## src/rtl/ram_arbiter.sv

```systemverilog
// ram_arbiter: shares single-port main RAM between video, CPU and DMA with a DMA starvation guard
module ram_arbiter #(
  parameter int ADDR_WIDTH   = 16,
  parameter int DATA_WIDTH   = 8,
  parameter int STARVE_LIMIT = 8
) (
  input  logic                  clk,
  input  logic                  rst_n,
  input  logic                  vid_req,
  input  logic [ADDR_WIDTH-1:0] vid_addr,
  output logic                  vid_ack,
  output logic [DATA_WIDTH-1:0] vid_rdata,
  input  logic                  cpu_req,
  input  logic [ADDR_WIDTH-1:0] cpu_addr,
  input  logic                  cpu_we,
  input  logic [DATA_WIDTH-1:0] cpu_wdata,
  output logic                  cpu_ack,
  output logic [DATA_WIDTH-1:0] cpu_rdata,
  input  logic                  dma_req,
  input  logic [ADDR_WIDTH-1:0] dma_addr,
  input  logic                  dma_we,
  input  logic [DATA_WIDTH-1:0] dma_wdata,
  output logic                  dma_ack,
  output logic [DATA_WIDTH-1:0] dma_rdata,
  output logic                  ram_cs,
  output logic                  ram_we,
  output logic [ADDR_WIDTH-1:0] ram_addr,
  output logic [DATA_WIDTH-1:0] ram_wdata,
  input  logic [DATA_WIDTH-1:0] ram_rdata,
  output logic [1:0]            owner
);
  typedef enum logic [1:0] {IDLE, ISSUE, WAIT, ACK} state_e;
  localparam logic [1:0] G_NONE = 2'd0, G_VID = 2'd1, G_CPU = 2'd2, G_DMA = 2'd3;
  state_e state_q, state_d;
  logic [7:0] cnt_q, cnt_d;
  logic ram_cs_q, ram_cs_d, ram_we_q, ram_we_d;
  logic [ADDR_WIDTH-1:0] ram_addr_q, ram_addr_d;
  logic [DATA_WIDTH-1:0] ram_wdata_q, ram_wdata_d;
  logic [1:0] owner_q, owner_d, gnt;
  logic vid_ack_q, vid_ack_d, cpu_ack_q, cpu_ack_d, dma_ack_q, dma_ack_d;
  logic [DATA_WIDTH-1:0] vid_rdata_q, vid_rdata_d, cpu_rdata_q, cpu_rdata_d, dma_rdata_q, dma_rdata_d;
  logic starved, capture;
  // Winner selection, FSM next state, RAM command and starvation counter update
  always_comb begin
    starved     = dma_req && (cnt_q >= 8'(STARVE_LIMIT));
    gnt         = vid_req ? G_VID : starved ? G_DMA : cpu_req ? G_CPU : dma_req ? G_DMA : G_NONE;
    state_d     = state_q;
    cnt_d       = cnt_q;
    ram_cs_d    = 1'b0;
    ram_we_d    = 1'b0;
    ram_addr_d  = ram_addr_q;
    ram_wdata_d = ram_wdata_q;
    owner_d     = owner_q;
    capture     = (state_q == WAIT);
    case (state_q)
      IDLE: if (gnt != G_NONE) begin
        state_d     = ISSUE;
        ram_cs_d    = 1'b1;
        owner_d     = gnt;
        ram_addr_d  = gnt == G_VID ? vid_addr : gnt == G_CPU ? cpu_addr : dma_addr;
        ram_we_d    = gnt == G_CPU ? cpu_we : gnt == G_DMA ? dma_we : 1'b0;
        ram_wdata_d = gnt == G_CPU ? cpu_wdata : gnt == G_DMA ? dma_wdata : ram_wdata_q;
      end
      ISSUE:   state_d = WAIT;
      WAIT:    state_d = ACK;
      default: state_d = IDLE;
    endcase
    if (!dma_req) cnt_d = 8'd0;
    else if (state_q == IDLE && gnt == G_DMA) cnt_d = 8'd0;
    else if (state_q == IDLE && gnt != G_NONE && cnt_q != 8'hff) cnt_d = cnt_q + 8'd1;
    vid_ack_d   = capture && owner_q == G_VID;
    cpu_ack_d   = capture && owner_q == G_CPU;
    dma_ack_d   = capture && owner_q == G_DMA;
    vid_rdata_d = vid_ack_d ? ram_rdata : vid_rdata_q;
    cpu_rdata_d = cpu_ack_d ? ram_rdata : cpu_rdata_q;
    dma_rdata_d = dma_ack_d ? ram_rdata : dma_rdata_q;
  end
  // State and all registered outputs, cleared by synchronous active-low reset
  always_ff @(posedge clk) begin
    if (!rst_n) begin
      state_q     <= IDLE;
      cnt_q       <= '0;
      ram_cs_q    <= 1'b0;
      ram_we_q    <= 1'b0;
      ram_addr_q  <= '0;
      ram_wdata_q <= '0;
      owner_q     <= G_NONE;
      vid_ack_q   <= 1'b0;
      cpu_ack_q   <= 1'b0;
      dma_ack_q   <= 1'b0;
      vid_rdata_q <= '0;
      cpu_rdata_q <= '0;
      dma_rdata_q <= '0;
    end else begin
      state_q     <= state_d;
      cnt_q       <= cnt_d;
      ram_cs_q    <= ram_cs_d;
      ram_we_q    <= ram_we_d;
      ram_addr_q  <= ram_addr_d;
      ram_wdata_q <= ram_wdata_d;
      owner_q     <= owner_d;
      vid_ack_q   <= vid_ack_d;
      cpu_ack_q   <= cpu_ack_d;
      dma_ack_q   <= dma_ack_d;
      vid_rdata_q <= vid_rdata_d;
      cpu_rdata_q <= cpu_rdata_d;
      dma_rdata_q <= dma_rdata_d;
    end
  end
  assign ram_cs    = ram_cs_q;
  assign ram_we    = ram_we_q;
  assign ram_addr  = ram_addr_q;
  assign ram_wdata = ram_wdata_q;
  assign owner     = owner_q;
  assign vid_ack   = vid_ack_q;
  assign cpu_ack   = cpu_ack_q;
  assign dma_ack   = dma_ack_q;
  assign vid_rdata = vid_rdata_q;
  assign cpu_rdata = cpu_rdata_q;
  assign dma_rdata = dma_rdata_q;
endmodule

```

## config.mk

```make
export PLATFORM = asap7
export DESIGN_NAME = ram_arbiter
export DESIGN_NICKNAME = d
export VERILOG_FILES = /design/src/rtl/ram_arbiter.sv
export SDC_FILE = /design/constraint.sdc
export NUM_CORES = 1
export LEC_CHECK = 0
export BUFFER_PORTS_ARGS = -buffer_cell BUFx3_ASAP7_75t_R
export CAP_MARGIN = 20
export CORE_ASPECT_RATIO = 0.75
export CORE_MARGIN = 1
export CORE_UTILIZATION = 56
export CORNER = WC
export DETAILED_ROUTE_END_ITERATION = 7
export GPL_TIMING_DRIVEN = 0
export HOLD_SLACK_MARGIN = 2.0
export PLACE_DENSITY = 0.87
export REMOVE_ABC_BUFFERS = 1
export SYNTH_ARGS = -nofsm -noshare
export SYNTH_HDL_FRONTEND = slang
export SYNTH_SLANG_ARGS = --single-unit
```

## constraint.sdc

```tcl
# times in ps, capacitances in fF
create_clock -name clk -period 1140 [get_ports clk]
set_input_delay 228 -clock clk [delete_from_list [all_inputs] [get_ports clk]]
set_output_delay 228 -clock clk [all_outputs]
set_load 5 [all_outputs]
```

# Word level (Yosys, flattened, before mapping)
# Index checks and enable logic that the tools add are counted.
[totals] regBits=65 wordCells=55
[classes] reduce_logical=15 n_eq_ne=10 n_addsub=1 n_lt_le_gt_ge=1 n_bitwise=2 mux=13
[ops] operator="2-to-1 mux 16 bit" count=2
[ops] operator="2-to-1 mux 8 bit" count=2
[ops] operator="equality test 2 bit, second input constant" count=5
[ops] operator="2-to-1 mux 2 bit" count=5
[ops] operator="adder 8 x 1 -> 8 bit, second input constant" count=1
[ops] operator=">= comparator 8 x 4 -> 1 bit, second input constant" count=1
[ops] operator="inequality test 8 bit, second input constant" count=1
[ops] operator="logical AND 1 bit" count=7
[ops] operator="equality test 2 x 1 -> 1 bit, second input constant" count=3
[ops] operator="one-hot mux 2 bit (3 select lines)" count=1
[ops] operator="AND reduction 3 bit" count=2
[ops] operator="AND reduction 2 bit" count=2
[ops] operator="nonzero test 2 bit" count=2
[ops] operator="2-to-1 mux 1 bit" count=3
[ops] operator="OR reduction 3 bit" count=1
[ops] operator="logical NOT 2 bit" count=1
[ops] operator="inequality test 2 x 1 -> 1 bit, second input constant" count=1
[ops] operator="NOT 1 bit" count=2

# Depth between registers and ports, before layout
[logic_depth] depth_word=7 depth_mapped=7

# Worst setup path after synthesis
# No wires, ideal clock.
[synth_path] path_kind="input -> register" startpoint="input vid_req" endpoint="register cnt_q[2]" cell_stages=6 n_path_buf=2 t_arrival_ps=494.9 setup_slack_ps=637.1 t_required_ps=1132.1 setup_time_ps=7.9 path_cell_list="OR3x2 -> OA211x2 -> BUFx6f -> AO21x1 -> OA211x2 -> BUFx6f"
[synth_via] elab_chain_len=4
[synth_rtl] element="from (decl)" line_no="9" text="input logic vid_req,"
[synth_rtl] element="2-to-1 mux 2 bit (*)" line_no="46" text="gnt = vid_req ? G_VID : starved ? G_DMA : cpu_req ? G_CPU : dma_req ? G_DMA : G_NONE;"
[synth_rtl] element="equality test 2 bit / nonzero test 2 bit (equally long branches)" line_no="69, 70"
[synth_rtl] element="logical AND 1 bit, on equally long branches" line_no="69, 70"
[synth_rtl] element="OR reduction 3 bit (no line) / logical AND 1 bit (equally long branches)"
[synth_rtl] element="to (signal assigned)" line_no="96" text="cnt_q <= cnt_d;"
[synth_rtl] element="to (decl)" line_no="35" text="logic [7:0] cnt_q, cnt_d;"
# Mark *: on every way between the ends. The rest lies on a longest branch, timed or not.
# A chain may end at the register's enable or synchronous reset.

# Worst setup path after layout
[layout_path] startpoint="input vid_req" endpoint="register ram_addr_q[12], in the netlist ram_addr[12]"
[layout_via] elab_chain_len=4
[layout_rtl] element="2-to-1 mux 2 bit (*)" line_no="46"
[layout_rtl] element="equality test 2 bit" line_no="60" text="ram_addr_d = gnt == G_VID ? vid_addr : gnt == G_CPU ? cpu_addr : dma_addr;"
[layout_rtl] element="2-to-1 mux 16 bit (2 in a row)" line_no="60"
[layout_rtl] element="to (signal assigned)" line_no="99" text="ram_addr_q <= ram_addr_d;"
[layout_rtl] element="to (decl)" line_no="37" text="logic [ADDR_WIDTH-1:0] ram_addr_q, ram_addr_d;"
# Marks and branches as above.

==> flow_metrics.env <==
export IMPL_netlist_area_leader_share_pct=37.7
export IMPL_grt_max_degree=66
export IMPL_ctsHoldBuffers=0
export IMPL_timing_rr_start="state_q[1]"
export IMPL_remaining_drc_errors=0
export IMPL_timing_final_hold_violations=0
export IMPL_reg2reg_to="ram_addr[12]"
export IMPL_num_rows=30
export IMPL_die_h_um=10.2
export IMPL_vias_per_cell=7.16
export IMPL_wl_m2_um=376
export IMPL_multi_input_area_um2=24.0
export IMPL_pwr_share_seq_pct=45.2
export IMPL_start_kind="input pin"
export IMPL_vias=3990
export IMPL_cp_slowest_cell="AND4x1"
export IMPL_skew_ps=5.86
export IMPL_dp_worst_setup_slack_ps=442
export IMPL_post_route_period_util_pct=53.6
export IMPL_clk_path_buf_depth=2
export IMPL_clkSinkCount=65
export IMPL_area_growth_synth_to_final_pct=21.3
export IMPL_port_buffers=133
export IMPL_routed_wl_mm=1.11
export IMPL_cp_end_kind="flop"
export IMPL_combPwrFrac_pct=25.7
export IMPL_vdd_drop_max_v=0.00128
export IMPL_min_path_type="flop to flop"
export IMPL_grt_overflow_total=0
export IMPL_crit_buf_inv=2
export IMPL_clk_pin_slew_ps=37
export IMPL_dieArea_um2=132
export IMPL_cts_tree="done"
export IMPL_crit_fanout=30
export IMPL_cp_endpoint="ram_addr[12]"
export IMPL_seq_area_um2=19.0
export IMPL_cp_slowest_stage_delay_ps=165
export IMPL_yosysSeqAreaShare_pct=37.7
export IMPL_ant_nets=0
export IMPL_track_usage_pct=10.2
export IMPL_final_common_cell="BUFx3"
export IMPL_yosysWarnings=1
export IMPL_fin_nets=571
export IMPL_clock_power_share_pct=29.1
export IMPL_place_gp_congestion=0.563
export IMPL_critical_path_depth=5
export IMPL_place_hpwl_um=821
export IMPL_power_leakage_nw=820
export IMPL_grt_pass1_wl_mm=1.73
export IMPL_worstPathRequired_ps=1210
export IMPL_core_area_um2=88.4
export IMPL_h_tree_depth=3
export IMPL_dieWidth_um=12.9
export IMPL_criticalPathCategory="input pin to flop"
export IMPL_synth_seq_cells=65
export IMPL_place_area_um2=59.3
export IMPL_finalSetupTns_ps=0
export IMPL_num_fill_cells=454
export IMPL_swShare_pct=31.3
export IMPL_synth_area_leaders="DFFHQNx1 38%, OA211x2 8.1%, BUFx2 7.0%, NAND2x1 6.4%, INVx1 5.9%"
export IMPL_cts_root_buf="BUFx4"
export IMPL_status="completed"
export IMPL_r2r_cells=4
export IMPL_drt_initial_drc_count=131
export IMPL_post_route_cells_drive_above_1_share_pct=43.9
export IMPL_cts_inserted_buffers=9
export IMPL_synthDistinctLibCells=30
export IMPL_yosysTopAreaCell="DFFHQNx1"
export IMPL_wl_per_cell_um=1.99
export IMPL_final_setup_viol_count=0
export IMPL_synth_area_um2=50.3
export IMPL_p_sw_w=0.0000416
export IMPL_crit_family="simple AND/OR/NAND/NOR gates"
export IMPL_period_needed_ps=611
export IMPL_firstDrtPassIters=4
export IMPL_wl_m4_um=154
export IMPL_cts_setup_buffers=0
export IMPL_power_density_nw_per_um2=2180
export IMPL_syn_inst=405
export IMPL_post_cts_resized=0
export IMPL_fin_area_um2=61.0
export IMPL_start_util_pct=56.9
export IMPL_ios=134
export IMPL_r2r_slack_ps=659
export IMPL_grt_pass1_vias=3842
export IMPL_drv_slew=0
export IMPL_crit_chain="BUFx3 > INVx1 > AND4x1 > AND3x1 > AO211x2"
export IMPL_cap_violations=0
export IMPL_arrival_ps=680
export IMPL_clock_latency_ps=92
export IMPL_p_int_w=0.0000905
export IMPL_setup_worst_path_start="vid_req"
export IMPL_max_freq_mhz=1640
export IMPL_layout_common_cells="133 x BUFx3, 68 x INVx1, 65 x DFFHQNx1"
export IMPL_grt_setup_unrepaired="no"
export IMPL_max_slew_margin_pct=15.5
export IMPL_synth_avg_cell_area_um2=0.124
export IMPL_worst_pin_slew_ps=270
export IMPL_route_m3_wl_um=499
export IMPL_worst_slack_ps=529
export IMPL_antenna_diode_count=0
==> flip-flops by register name (all words and copies together), names as in the netlist, 2 cells and up <==
register   cells
ram_addr      16
cnt_q          8
cpu_rdata      8
dma_rdata      8
state_q        2
vid_rdata      8
owner          2
ram_wdata      8
==> metal layers <==
| layer | track usage, % | share of wire [%] |
|---|---|---|
| M7 | 0 | 0 |
| M6 | 0 | 0 |
| M2 | 20.9 | 34 |
| M3 | 18.9 | 45 |
| M4 | 6.11 | 14 |
| M5 | 4.28 | 7.3 |
==> cell type report <==
| cell class | count | share of cell area [%] |
|---|---|---|
| multi-input combinational | 215 | 39.3 |
| sequential | 65 | 31.1 |
| timing repair buffer | 133 | 19.1 |
| inverter | 68 | 4.87 |
| tap | 60 | 2.87 |
| clock buffer | 10 | 1.84 |
| clock inverter | 6 | 1.00 |
==> cell families after synthesis <==
| family | Yosys count | share of synthesized area, % |
|---|---|---|
| xor gates and xnor gates | 2 | 0.637 |
| DFF | 65 | 37.7 |
| and+or+nand+nor | 121 | 21.9 |
| AOI/OAI and AO/OA | 92 | 25.2 |
| buffers and inverters | 125 | 14.7 |
==> cell usage after synthesis <==
cell      number
NAND3x1        1
AND2x2         8
NOR2x1         6
NAND2x1       37
DFFHQNx1      65
AO32x1        16
AO211x2        6
OA21x2         4
AND4x2         1
AND4x1         9
AND3x1        31
INVx1         68
OR3x2          1
OR2x2          1
BUFx2         48
XOR2x2         1
AO22x1         2
OR3x1         19
OA31x2        10
BUFx3          7
OAI21x1        3
BUFx6f         2
NOR3x1         1
AO221x1       11
AOI21x1        2
XNOR2x2        1
AO21x1         3
OR4x1          5
OR4x2          1
OA211x2       35
==> how the worst min path moves through the flow <==
stage | cells after the start | from | endpoint | slack, ps
finish | 2 | ram_wdata[2] | ram_wdata[2] | 99
global route | 2 | ram_wdata[7] | ram_wdata[7] | 103
CTS | 2 | ram_wdata[2] | ram_wdata[2] | 99
detailed placement | 2 | ram_wdata[2] | ram_wdata[2] | 99
global placement | 2 | ram_wdata[1] | ram_wdata[1] | 98
floorplan | 2 | ram_wdata[0] | ram_wdata[0] | 96
==> power by group through the flow <==
stage | sequential, W | combinational (W) | clock (W)
after floorplan | 0.0000620 | 0.0000208 | 0
after global placement | 0.0000622 | 0.0000337 | 0
after detailed placement | 0.0000622 | 0.0000341 | 0
after CTS | 0.0000601 | 0.0000342 | 0.0000389
after global routing | 0.0000602 | 0.0000355 | 0.0000404
final | 0.0000601 | 0.0000342 | 0.0000387
==> worst min-delay path: stages, from the launching register on <==
cell,delay [ps]
DFFHQNx1,84
NAND2x1,16
AND4x1,24
==> stage by stage <==
stage	instances	hold WS [ps]	utilization [%]	total power (W)
after detailed placement	541	98.9	67.1	0.0000963
final	557	98.9	69.1	0.000133
after floorplan	348	95.6	-	0.0000828
after CTS	557	99.5	69.1	0.000133
after global placement	541	97.7	67.1	0.0000959
after global routing	557	103	69.1	0.000136
Power figures use the tool's default switching activity.
